$ cat src/rtl/lcd_view_pkg.sv
`default_nettype none
// ============================================================================
//  Module      : lcd_view_pkg
//  Description : Shared state encoding, HD44780 command bytes and ASCII
//                helpers for the two-line LCD register viewer.
//  Revision    : 1.0
// ============================================================================
package lcd_view_pkg;

    typedef enum logic [3:0] {
        PWRUP     = 4'd0,
        INIT      = 4'd1,
        FETCH_A   = 4'd2,
        CAPT_A    = 4'd3,
        FETCH_B   = 4'd4,
        CAPT_B    = 4'd5,
        SEND      = 4'd6,
        WAIT_DONE = 4'd7,
        GAP       = 4'd8,
        REFRESH   = 4'd9
    } state_t;

    localparam logic [7:0] LCD_FUNCSET = 8'h38;
    localparam logic [7:0] LCD_DISPON  = 8'h0C;
    localparam logic [7:0] LCD_CLEAR   = 8'h01;
    localparam logic [7:0] LCD_ENTRY   = 8'h06;
    localparam logic [7:0] LCD_LINE1   = 8'h80;
    localparam logic [7:0] LCD_LINE2   = 8'hC0;

    function automatic logic [7:0] hex2ascii(input logic [3:0] nib);
        if (nib < 4'd10) return 8'h30 + {4'h0, nib};
        else             return 8'h37 + {4'h0, nib};
    endfunction

    // Only meaningful for 0..99; larger indices are never displayed as digits.
    function automatic logic [15:0] dec2ascii_2(input logic [6:0] idx);
        logic [6:0] tens;
        logic [6:0] units;
        tens  = idx / 7'd10;
        units = idx - tens * 7'd10;
        return {8'h30 + {1'b0, tens}, 8'h30 + {1'b0, units}};
    endfunction

endpackage
`default_nettype wire

$ cat src/rtl/lcd_line_fmt.sv
`default_nettype none
// ============================================================================
//  Module      : lcd_line_fmt
//  Description : Maps (index, data, valid, column) to the ASCII character of
//                a "Rnn:0x<hex>" line, padded with spaces to 16 columns.
//  Revision    : 1.0
// ============================================================================
module lcd_line_fmt
    import lcd_view_pkg::*;
#(
    parameter int DATA_W = 32,
    parameter int ADDR_W = 5
)(
    input  logic [ADDR_W-1:0] i_idx,
    input  logic [DATA_W-1:0] i_data,
    input  logic              i_valid,
    input  logic [3:0]        i_pos,
    output logic [7:0]        o_char
);

    localparam int C_NIBBLES = DATA_W / 4;

    logic [15:0] w_dec;
    logic [3:0]  w_digit;
    logic [3:0]  w_nib;

    assign w_dec   = dec2ascii_2(7'(i_idx));
    assign w_digit = i_pos - 4'd6;

    always_comb begin
        w_nib = 4'h0;
        for (int i = 0; i < C_NIBBLES; i++) begin
            if (w_digit == 4'(i)) w_nib = i_data[DATA_W-1-4*i -: 4];
        end
    end

    always_comb begin
        o_char = " ";
        case (i_pos)
            4'd0:    o_char = "R";
            4'd1:    o_char = i_valid ? w_dec[15:8] : "?";
            4'd2:    o_char = i_valid ? w_dec[7:0]  : "?";
            4'd3:    o_char = ":";
            4'd4:    o_char = "0";
            4'd5:    o_char = "x";
            default: begin
                if (i_pos >= 4'd6 && int'(i_pos) < 6 + C_NIBBLES)
                    o_char = i_valid ? hex2ascii(w_nib) : "-";
            end
        endcase
    end

endmodule
`default_nettype wire

$ cat src/rtl/lcd_reg_viewer.sv
`default_nettype none
// ============================================================================
//  Module      : lcd_reg_viewer
//  Description : Fetches two register-file entries and streams them to an
//                HD44780 LCD controller as two "Rnn:0x<hex>" lines, forever.
//  Revision    : 1.0
// ============================================================================
module lcd_reg_viewer
    import lcd_view_pkg::*;
#(
    parameter int NUM_REGS    = 32,
    parameter int DATA_W      = 32,
    parameter int POWERUP_CYC = 1048575,
    parameter int GAP_CYC     = 262142,
    parameter int REFRESH_CYC = 0,
    parameter int ADDR_W      = $clog2(NUM_REGS)
)(
    input  logic              iCLK,
    input  logic              iRST_N,
    input  logic [ADDR_W-1:0] iSEL_A,
    input  logic [ADDR_W-1:0] iSEL_B,
    input  logic              iHOLD,
    output logic [ADDR_W-1:0] oRF_ADDR,
    input  logic [DATA_W-1:0] iRF_DATA,
    output logic [7:0]        oLCD_DATA,
    output logic              oLCD_RS,
    output logic              oLCD_START,
    input  logic              iLCD_DONE,
    output logic              oFRAME_DONE
);

    localparam int C_MAX_PG  = (POWERUP_CYC > GAP_CYC) ? POWERUP_CYC : GAP_CYC;
    localparam int C_CNT_MAX = (C_MAX_PG > REFRESH_CYC) ? C_MAX_PG : REFRESH_CYC;
    localparam int C_CNT_W   = (C_CNT_MAX > 1) ? $clog2(C_CNT_MAX) : 1;

    localparam logic [C_CNT_W-1:0] C_PWR_LAST = C_CNT_W'((POWERUP_CYC > 0) ? POWERUP_CYC - 1 : 0);
    localparam logic [C_CNT_W-1:0] C_GAP_LAST = C_CNT_W'((GAP_CYC > 0) ? GAP_CYC - 1 : 0);
    localparam logic [C_CNT_W-1:0] C_REF_LAST = C_CNT_W'((REFRESH_CYC > 0) ? REFRESH_CYC - 1 : 0);
    localparam logic [ADDR_W:0]    C_NUM_REGS = (ADDR_W+1)'(NUM_REGS);

    // Byte pointer: 0..3 init commands, 4..37 the 34 frame bytes.
    localparam logic [5:0] C_PTR_INIT_LAST = 6'd3;
    localparam logic [5:0] C_PTR_LINE1     = 6'd4;
    localparam logic [5:0] C_PTR_LINE2     = 6'd21;
    localparam logic [5:0] C_PTR_LAST      = 6'd37;

    state_t              r_state, w_state_nxt;
    logic [C_CNT_W-1:0]  r_cnt, w_cnt_nxt;
    logic [5:0]          r_ptr, w_ptr_nxt;
    logic [ADDR_W-1:0]   r_sel_a, w_sel_a_nxt, r_sel_b, w_sel_b_nxt;
    logic [ADDR_W-1:0]   r_addr, w_addr_nxt;
    logic [DATA_W-1:0]   r_dat_a, w_dat_a_nxt, r_dat_b, w_dat_b_nxt;
    logic [7:0]          r_data, w_data_nxt;
    logic                r_rs, w_rs_nxt;
    logic                r_start, w_start_nxt;
    logic                r_frame_done, w_frame_done_nxt;
    logic                w_go_frame;

    logic [5:0]          w_fptr;
    logic                w_line2;
    logic [3:0]          w_pos;
    logic                w_valid_a, w_valid_b;
    logic [7:0]          w_fmt_char;
    logic [7:0]          w_byte;
    logic                w_byte_rs;

    assign w_valid_a = ({1'b0, r_sel_a} < C_NUM_REGS);
    assign w_valid_b = ({1'b0, r_sel_b} < C_NUM_REGS);

    assign w_fptr  = r_ptr - C_PTR_LINE1;
    assign w_line2 = (w_fptr >= 6'd17);
    assign w_pos   = w_line2 ? 4'(w_fptr - 6'd18) : 4'(w_fptr - 6'd1);

    lcd_line_fmt #(
        .DATA_W (DATA_W),
        .ADDR_W (ADDR_W)
    ) u_fmt (
        .i_idx   (w_line2 ? r_sel_b   : r_sel_a),
        .i_data  (w_line2 ? r_dat_b   : r_dat_a),
        .i_valid (w_line2 ? w_valid_b : w_valid_a),
        .i_pos   (w_pos),
        .o_char  (w_fmt_char)
    );

    always_comb begin
        w_byte    = w_fmt_char;
        w_byte_rs = 1'b1;
        case (r_ptr)
            6'd0:        begin w_byte = LCD_FUNCSET; w_byte_rs = 1'b0; end
            6'd1:        begin w_byte = LCD_DISPON;  w_byte_rs = 1'b0; end
            6'd2:        begin w_byte = LCD_CLEAR;   w_byte_rs = 1'b0; end
            6'd3:        begin w_byte = LCD_ENTRY;   w_byte_rs = 1'b0; end
            C_PTR_LINE1: begin w_byte = LCD_LINE1;   w_byte_rs = 1'b0; end
            C_PTR_LINE2: begin w_byte = LCD_LINE2;   w_byte_rs = 1'b0; end
            default:     ;
        endcase
    end

    always_comb begin
        w_state_nxt      = r_state;
        w_cnt_nxt        = r_cnt;
        w_ptr_nxt        = r_ptr;
        w_sel_a_nxt      = r_sel_a;
        w_sel_b_nxt      = r_sel_b;
        w_addr_nxt       = r_addr;
        w_dat_a_nxt      = r_dat_a;
        w_dat_b_nxt      = r_dat_b;
        w_data_nxt       = r_data;
        w_rs_nxt         = r_rs;
        w_start_nxt      = r_start;
        w_frame_done_nxt = 1'b0;
        w_go_frame       = 1'b0;

        case (r_state)
            PWRUP: begin
                if (r_cnt >= C_PWR_LAST) begin
                    w_cnt_nxt   = '0;
                    w_state_nxt = INIT;
                end else begin
                    w_cnt_nxt = r_cnt + C_CNT_W'(1);
                end
            end
            INIT: begin
                w_ptr_nxt   = 6'd0;
                w_state_nxt = SEND;
            end
            // The read address is registered on entry so the 1-cycle
            // registered RF returns data during the CAPT state.
            FETCH_A: w_state_nxt = CAPT_A;
            CAPT_A: begin
                if (w_valid_a) w_dat_a_nxt = iRF_DATA;
                w_sel_b_nxt = iSEL_B;
                w_addr_nxt  = iSEL_B;
                w_state_nxt = FETCH_B;
            end
            FETCH_B: w_state_nxt = CAPT_B;
            CAPT_B: begin
                if (w_valid_b) w_dat_b_nxt = iRF_DATA;
                w_state_nxt = SEND;
            end
            SEND: begin
                w_data_nxt  = w_byte;
                w_rs_nxt    = w_byte_rs;
                w_start_nxt = 1'b1;
                w_state_nxt = WAIT_DONE;
            end
            WAIT_DONE: begin
                if (iLCD_DONE) begin
                    w_start_nxt = 1'b0;
                    w_cnt_nxt   = '0;
                    w_state_nxt = GAP;
                end
            end
            GAP: begin
                if (r_cnt >= C_GAP_LAST) begin
                    w_cnt_nxt = '0;
                    if (r_ptr == C_PTR_LAST) begin
                        w_frame_done_nxt = 1'b1;
                        if (REFRESH_CYC > 0) w_state_nxt = REFRESH;
                        else                 w_go_frame  = 1'b1;
                    end else if (r_ptr == C_PTR_INIT_LAST) begin
                        w_go_frame = 1'b1;
                    end else begin
                        w_ptr_nxt   = r_ptr + 6'd1;
                        w_state_nxt = SEND;
                    end
                end else begin
                    w_cnt_nxt = r_cnt + C_CNT_W'(1);
                end
            end
            REFRESH: begin
                if (r_cnt >= C_REF_LAST) begin
                    w_cnt_nxt  = '0;
                    w_go_frame = 1'b1;
                end else begin
                    w_cnt_nxt = r_cnt + C_CNT_W'(1);
                end
            end
            default: w_state_nxt = PWRUP;
        endcase

        if (w_go_frame) begin
            w_ptr_nxt = C_PTR_LINE1;
            if (iHOLD) begin
                w_state_nxt = SEND;
            end else begin
                w_sel_a_nxt = iSEL_A;
                w_addr_nxt  = iSEL_A;
                w_state_nxt = FETCH_A;
            end
        end
    end

    always_ff @(posedge iCLK) begin
        if (!iRST_N) begin
            r_state      <= PWRUP;
            r_cnt        <= '0;
            r_ptr        <= '0;
            r_sel_a      <= '0;
            r_sel_b      <= '0;
            r_addr       <= '0;
            r_dat_a      <= '0;
            r_dat_b      <= '0;
            r_data       <= '0;
            r_rs         <= 1'b0;
            r_start      <= 1'b0;
            r_frame_done <= 1'b0;
        end else begin
            r_state      <= w_state_nxt;
            r_cnt        <= w_cnt_nxt;
            r_ptr        <= w_ptr_nxt;
            r_sel_a      <= w_sel_a_nxt;
            r_sel_b      <= w_sel_b_nxt;
            r_addr       <= w_addr_nxt;
            r_dat_a      <= w_dat_a_nxt;
            r_dat_b      <= w_dat_b_nxt;
            r_data       <= w_data_nxt;
            r_rs         <= w_rs_nxt;
            r_start      <= w_start_nxt;
            r_frame_done <= w_frame_done_nxt;
        end
    end

    assign oRF_ADDR    = r_addr;
    assign oLCD_DATA   = r_data;
    assign oLCD_RS     = r_rs;
    assign oLCD_START  = r_start;
    assign oFRAME_DONE = r_frame_done;

endmodule
`default_nettype wire

$ cat config.mk
export PLATFORM = ihp-sg13g2
export DESIGN_NAME = lcd_reg_viewer
export DESIGN_NICKNAME = d
export VERILOG_FILES = /design/src/rtl/lcd_view_pkg.sv /design/src/rtl/lcd_line_fmt.sv /design/src/rtl/lcd_reg_viewer.sv
export SDC_FILE = /design/constraint.sdc
export NUM_CORES = 1
export LEC_CHECK = 0
export ABC_AREA = 1
export CORE_UTILIZATION = 45
export CTS_BUF_LIST = sg13g2_buf_4 sg13g2_buf_8
export CTS_CLUSTER_DIAMETER = 60
export DETAILED_ROUTE_END_ITERATION = 10
export DONT_BUFFER_PORTS = 1
export GPL_ROUTABILITY_DRIVEN = 0
export GPL_TIMING_DRIVEN = 0
export PLACE_DENSITY_LB_ADDON = 0.05
export SLEW_MARGIN = 20
export SYNTH_ARGS = -nofsm -noshare
export SYNTH_HDL_FRONTEND = slang
export SYNTH_SLANG_ARGS = --single-unit
$ cat constraint.sdc
create_clock -name iCLK -period 2.59 [get_ports iCLK]
set_input_delay 0.3885 -clock iCLK [delete_from_list [all_inputs] [get_ports iCLK]]
set_output_delay 0.3885 -clock iCLK [all_outputs]
set_load 0.01 [all_outputs]
==> flow_metrics.env, run 1 <==
export IMPL_synth_top_flop_cell="dfrbpq_1"
export IMPL_ir_drop_mv=4.57
export IMPL_clock_root_buffer="buf_8"
export IMPL_synth_top_area_cell="dfrbpq_1"
export IMPL_sw_frac_of_total_pct=24.4
export IMPL_core_area_um2=25800
export IMPL_worstHoldStart="iSEL_A[1]"
export IMPL_min_path_type="input port to flop"
export IMPL_ys_top_cells_by_area="dfrbpq_1, a21oi_1, o21ai_1"
export IMPL_die_x_um=198
export IMPL_crit_path_end_kind="flop"
export IMPL_num_vias=5847
export IMPL_crit_fanout=8
export IMPL_ys_ff_latch=120
export IMPL_drv_fanout=1
export IMPL_h_tree_depth=5
export IMPL_wl_per_cell_um=24.2
export IMPL_synthTopCellsByCount="a21oi_1, dfrbpq_1, inv_1"
export IMPL_setup_viol=0
export IMPL_ys_warn_count=1
export IMPL_grt_max_degree=17
export IMPL_fp_row_count=42
export IMPL_cts_tree="done"
export IMPL_fillers=1507
export IMPL_power_frac_seq_pct=48.6
export IMPL_worst_setup_path_type="flop to flop"
export IMPL_r2r_start="r_ptr[0]"
export IMPL_final_layout_size_suffix_gt1_share_pct=10.8
export IMPL_p_comb_share_pct=17.8
export IMPL_setup_ws_ps=246
export IMPL_gr_total_overflow=0
export IMPL_hold_ws_ps=199
export IMPL_clock_skew_ps=14.9
export IMPL_worst_pin_slew_ps=259
export IMPL_p_leak_uw=0.772
export IMPL_ioPinCount=62
export IMPL_cts_buffers=49
export IMPL_required_ps=2780
export IMPL_drt_initial_drc_count=211
export IMPL_internal_power_uw=4600
export IMPL_status="complete, but fails checks"
export IMPL_vias_per_cell=5.47
export IMPL_cts_hold_buf=0
export IMPL_worstSkewPairLatency_ps=310
export IMPL_syn_area_um2=11900
export IMPL_path_clk_slew_ps=20
export IMPL_reg2reg_slack_ps=250
export IMPL_p_clk_share_pct=33.6
export IMPL_hold_path_cell_count=2
export IMPL_regArea_um2=5880
export IMPL_final_core_util_pct=55.7
export IMPL_reg2reg_to="oLCD_DATA[1]"
export IMPL_slew_headroom_pct=89.7
export IMPL_holdPathEnd="r_sel_a[1]"
export IMPL_multi_input_area_um2=5080
export IMPL_io_buffers=0
export IMPL_nets=1109
export IMPL_drt_wl_total_um=25900
export IMPL_first_pass_iters=4
export IMPL_area_delta_synth_final_pct=20.0
export IMPL_post_place_ws_ps=-285
export IMPL_powerDensity_nw_per_um2=424
export IMPL_startpoint_type="flop"
export IMPL_die_h_um=198
export IMPL_rsz0062_at_grt="false"
export IMPL_violations="max-fanout violations"
export IMPL_grt_pass1_vias=6189
export IMPL_taps=0
export IMPL_avgSynthCellArea_um2=14.0
export IMPL_drc=0
export IMPL_netlist_instances=856
export IMPL_synthMostInstantiatedCell="a21oi_1"
export IMPL_post_route_min_period_ps=2340
export IMPL_antenna_found_initial=0
export IMPL_hold_viol=0
export IMPL_antennaDiodeCount=0
export IMPL_maxCapViolCount=0
export IMPL_fin_tns_setup_ps=0
export IMPL_synth_top_area_share_pct=49.2
export IMPL_fmax_mhz=427
export IMPL_grt_pass1_wl_um=40300
export IMPL_cts_buffer_depth=3
export IMPL_final_period_utilization_pct=90.5
export IMPL_crit_arrival_ps=2530
export IMPL_dp_cells=1011
export IMPL_clock_sinks=120
export IMPL_synth_seq_area_share_pct=49.2
export IMPL_drv_slew=0
export IMPL_floorplan_die_area_um2=39200
export IMPL_detail_route_antenna_nets=0
export IMPL_dpl_hpwl_um=20400
export IMPL_start_util_pct=46.4
export IMPL_grt_total_usage_pct=9.15
export IMPL_fin_cells=1069
export IMPL_p_switching_uw=1480
export IMPL_synth_cell_types=32
export IMPL_ff2ff_path_depth=22
worst max-delay path, cell delays in order, from the launching register on:
cell	delay, ps
dfrbpq_1	180
buf_8	70
buf_2	120
nor2_2	80
nand2_2	40
nand3_1	110
nand2_2	70
buf_2	90
buf_2	110
buf_1	150
buf_1	220
nand2_1	90
o21ai_1	100
nand4_1	160
nand2_1	60
nor2_1	40
nand2_1	100
nand2_1	90
nor3_1	90
nor2b_1	50
nand2_1	40
nand2_1	70
a21oi_1	80
kinds of logic after synthesis:
family | synth area share, %
buf+inv | 8.29
flops | 49.2
xor+xnor | 0.243
mux | 0.152
other cells | 0.0608
compound gates | 18.8
simple gates | 23.2
routing by layer:
layer   wire length [um]  global-route usage [%]
Metal2             12900                    20.6
Metal4               368                  0.0565
Metal3             12500                    16.3
Metal5               113                       0
registers in the layout (all words and copies together), names as in the netlist:
register and cells:
oFRAME_DONE 1, oLCD_DATA 8, oLCD_RS 1, oLCD_START 1, oRF_ADDR 5, r_cnt 20, r_dat_a 32, r_dat_b 32
r_ptr 6, r_sel_a 5, r_sel_b 5, r_state 4
per-stage QoR:
stage	cell area, um^2	power [uW]
2_1_floorplan	12800	3680
3_3_place_gp	12800	3960
3_5_place_dp	13100	4030
4_1_cts	14300	6090
5_1_grt	14300	6370
6_report	14300	6080
worst max-delay path by stage:
stage,to,startpoint,depth (start not counted),slack (ps)
after detailed placement,oLCD_DATA[0],r_ptr[0],21,-290
after CTS,oLCD_DATA[1],r_ptr[0],23,40
final,oLCD_DATA[1],r_ptr[0],22,250
after global routing,oLCD_DATA[1],r_ptr[0],22,10
after floorplan,r_cnt[18],r_state[2],22,740
after global placement,oLCD_DATA[0],r_ptr[3],16,210
timing repair:
item                       4_1_cts  5_1_grt
setup endpoints to repair        7        7
hold endpoints to repair         0        0
pin swaps                        0        2
resized for setup                7        9
setup buffers                    0        1
cell usage in the layout (no fill, tap or decap):
cell,instances
a21o_1,3
inv_2,1
nor3_2,3
nand3_1,30
nor2_1,101
o21ai_1,103
and2_1,3
nor2_2,11
mux2_1,1
nor3_1,30
nor4_2,1
nand2b_1,7
buf_2,10
inv_4,4
dfrbpq_1,120
buf_1,61
a22oi_1,6
a21oi_2,2
tiehi,120
nand2_1,94
nor2b_1,8
nand2b_2,2
buf_8,51
and3_1,2
nand2_2,21
inv_1,121
a21oi_1,131
nor4_1,3
nand4_1,8
xnor2_1,2
nor2b_2,5
buf_4,4
area by class of cell:
type                       count  share of cell area [%]
sequential                   120                    41.0
multi-input combinational    577                    35.5
clock buffer                  49                    8.06
tie                          120                    6.08
inverter                     118                    4.64
buffer                        40                    2.28
timing repair buffer          37                    2.18
clock inverter                 8                   0.304
power groups by stage:
stage	clock [uW]	combinational, uW	sequential (uW)
floorplan	0	725	2950
global placement	0	987	2980
detailed placement	0	1040	2980
CTS	2070	1060	2960
global route	2170	1230	2980
finish	2040	1080	2960
Power figures use the tool's default switching activity.
==> run 2: changes to the inputs <==
--- a/config.mk
+++ b/config.mk
@@ -5,7 +5,7 @@
 export SDC_FILE = /design/constraint.sdc
 export NUM_CORES = 1
 export LEC_CHECK = 0
-export ABC_AREA = 1
+export ABC_AREA = 0
 export CORE_UTILIZATION = 45
 export CTS_BUF_LIST = sg13g2_buf_4 sg13g2_buf_8
 export CTS_CLUSTER_DIAMETER = 60
==> flow_metrics.env, run 2 <==
export IMPL_area_delta_synth_final_pct=19.0
export IMPL_p_leak_uw=0.828
export IMPL_core_area_um2=26900
export IMPL_antenna_found_initial=0
export IMPL_min_path_type="input port to flop"
export IMPL_dr_wl_metal3_um=12100
export IMPL_netlist_instances=766
export IMPL_p_clk_share_pct=44.2
export IMPL_synthXorXnorAreaFrac_pct=3.05
export IMPL_post_route_min_period_ps=2390
export IMPL_gr_total_overflow=0
export IMPL_clock_sinks=120
export IMPL_ys_top_cells_by_area="dfrbpq_1, mux2_1, a21oi_1"
export IMPL_first_pass_iters=5
export IMPL_p_switching_uw=699
export IMPL_synth_comb_area_leader="simple AND/OR/NAND/NOR gates"
export IMPL_slew_headroom_pct=73.5
export IMPL_grt_max_degree=17
export IMPL_final_period_utilization_pct=92.2
export IMPL_crit_path_end_kind="flop"
export IMPL_crit_top_cell="buf_8"
export IMPL_floorplan_die_area_um2=40400
export IMPL_hold_path_cell_count=2
export IMPL_grt_total_usage_pct=8.90
export IMPL_reg2reg_to="oLCD_DATA[0]"
export IMPL_vias_per_cell=5.86
export IMPL_drt_wl_total_um=26100
export IMPL_worst_pin_slew_ps=664
export IMPL_crit_family="buffers and inverters"
export IMPL_ys_warn_count=1
export IMPL_synth_top_flop_cell="dfrbpq_1"
export IMPL_synth_cell_types=36
export IMPL_clock_skew_ps=14.5
export IMPL_antennaDiodeCount=0
export IMPL_ys_ff_latch=120
export IMPL_synth_compound_area_share_pct=13.0
export IMPL_worst_setup_path_type="flop to flop"
export IMPL_crit_arrival_ps=2540
export IMPL_crit_fanout=8
export IMPL_num_vias=5751
export IMPL_status="complete, but fails checks"
export IMPL_required_ps=2740
export IMPL_ioPinCount=62
export IMPL_max_stage_delay_ps=220
export IMPL_grt_pass1_wl_um=40300
export IMPL_cts_buffer_depth=3
export IMPL_synthMostInstantiatedCell="dfrbpq_1"
export IMPL_wl_metal4_um=908
export IMPL_io_buffers=0
export IMPL_ir_drop_mv=7.82
export IMPL_synth_seq_area_share_pct=47.5
export IMPL_fin_tns_setup_ps=0
export IMPL_power_frac_seq_pct=54.6
export IMPL_fmax_mhz=419
export IMPL_grt_pass1_vias=5924
export IMPL_die_x_um=201
export IMPL_cts_buffers=49
export IMPL_rsz0062_at_grt="false"
export IMPL_nets=1021
export IMPL_cts_hold_buf=0
export IMPL_die_h_um=201
export IMPL_detail_route_antenna_nets=0
export IMPL_p_comb_share_pct=1.2
export IMPL_r2r_start="r_ptr[3]"
export IMPL_drt_initial_drc_count=272
export IMPL_top_regs="r_dat_a: 32 flops, r_dat_b: 32 flops, r_cnt: 20 flops"
export IMPL_syn_area_um2=12400
export IMPL_total_power_uw=4610
export IMPL_holdPathEnd="r_dat_a[0]"
export IMPL_final_core_util_pct=54.8
export IMPL_start_util_pct=46.0
export IMPL_synthTopCellsByCount="dfrbpq_1, nand2_1, a21oi_1"
export IMPL_crit_buf_inv=7
export IMPL_synthSimpleGateAreaFrac_pct=22.0
export IMPL_metal2Wirelength_um=13100
export IMPL_internal_power_uw=3910
export IMPL_dpl_hpwl_um=20700
export IMPL_violations="max-fanout violations"
export IMPL_drv_fanout=1
export IMPL_synth_mux_area_share_pct=9.23
export IMPL_cts_tree="done"
export IMPL_setup_viol=0
export IMPL_taps=0
export IMPL_ff2ff_path_depth=15
export IMPL_startpoint_type="flop"
export IMPL_synth_top_area_share_pct=47.5
export IMPL_drc=0
export IMPL_drv_slew=0
export IMPL_worstSkewPairLatency_ps=310
export IMPL_wl_per_cell_um=26.6
export IMPL_worstHoldStart="iRF_DATA[0]"
export IMPL_powerDensity_nw_per_um2=313
export IMPL_maxCapViolCount=0
export IMPL_h_tree_depth=5
export IMPL_clock_root_buffer="buf_8"
export IMPL_avgSynthCellArea_um2=16.2
export IMPL_synth_top_area_cell="dfrbpq_1"
export IMPL_reg2reg_slack_ps=200
export IMPL_fp_row_count=43
export IMPL_final_layout_size_suffix_gt1_share_pct=8.77
export IMPL_crit_start="r_ptr[3]"
export IMPL_sw_frac_of_total_pct=15.1
export IMPL_cp_slowest_cell="and4_1"
export IMPL_mostFrequentLayoutCells="dfrbpq_1, tiehi, nand2_1"
export IMPL_path_clk_slew_ps=30
export IMPL_cp_cell_sequence="buf_8 -> buf_1 -> inv_1 -> a21o_2 -> buf_8 -> nand2_2 -> buf_8 -> buf_2 -> mux2_1 -> a22oi_1 -> and4_1 -> buf_8 -> a21oi_2 -> xnor2_1 -> a221oi_1"
export IMPL_hold_viol=0
## run 2: cell count changes after synthesis, sizes merged, moves of 14 or more
| cell | before | now |
|---|---|---|
| buf | 40 | 55 |
| nand2 | 115 | 91 |
| and2 | 3 | 41 |
| nor2 | 112 | 83 |
| mux2 | 1 | 63 |
| nor3 | 33 | 18 |
| a21oi | 133 | 87 |
| xor2 | 0 | 14 |
| inv | 118 | 18 |
| o21ai | 103 | 38 |
## run 2: final cells by class
cell class	count	area, um^2
repair buffers	39	294
inverters	18	98.0
fillers	1526	12200
clock buffers	49	1160
plain buffers	55	557
flip-flops and latches	120	5880
clock inverters	8	43.5
multi-input cells	572	5850
tie cells	120	871
## run 2: worst max path at each step
| stage | slack [ps] | cells past startpoint | end |
|---|---|---|---|
| floorplan | 910 | 12 | oLCD_DATA[1] |
| global placement | 530 | 12 | oLCD_DATA[1] |
| detailed placement | 60 | 14 | oLCD_DATA[1] |
| CTS | 60 | 14 | oLCD_DATA[1] |
| global route | 30 | 15 | oLCD_DATA[0] |
| finish | 200 | 15 | oLCD_DATA[0] |
## run 2: through the flow
step	std cells	setup slack [ps]	hold slack [ps]	area, um^2
floorplan	885	911	268	13300
global placement	885	525	285	13300
CTS	980	64.4	166	14700
finish	981	202	186	14700
detailed placement	923	64.2	291	13500
global route	981	35.0	142	14700
## run 2: cells by family after synthesis
| logic type | count (synthesis) |
|---|---|
| multiplexers | 63 |
| AND/OR/NAND/NOR | 321 |
| flip-flops | 120 |
| buffers and inverters | 73 |
| other | 1 |
| AO/OA/AOI/OAI | 162 |
| XOR/XNOR | 26 |
## run 2: power by group through the flow
stage	logic [uW]	clock network [uW]	registers [uW]
after floorplan	36.2	0	2540
after global placement	47.5	0	2540
after detailed placement	54.3	0	2540
after CTS	54.5	2060	2520
after global routing	65.3	2160	2520
final	56.4	2040	2520
## run 2: what timing repair did
| action | in CTS | in global routing |
|---|---|---|
| setup buffers | 0 | 1 |
| gates resized for setup | 0 | 2 |
| setup endpoints to repair | 0 | 3 |
## run 2: layer usage
layer   track usage [%]  up-vias  share of wire, %
Metal5                0        -                 0
Metal4            0.144        0               3.5
Metal3             14.9      161                46
Metal2             21.2     2574                50
Metal1                -     3016                 -
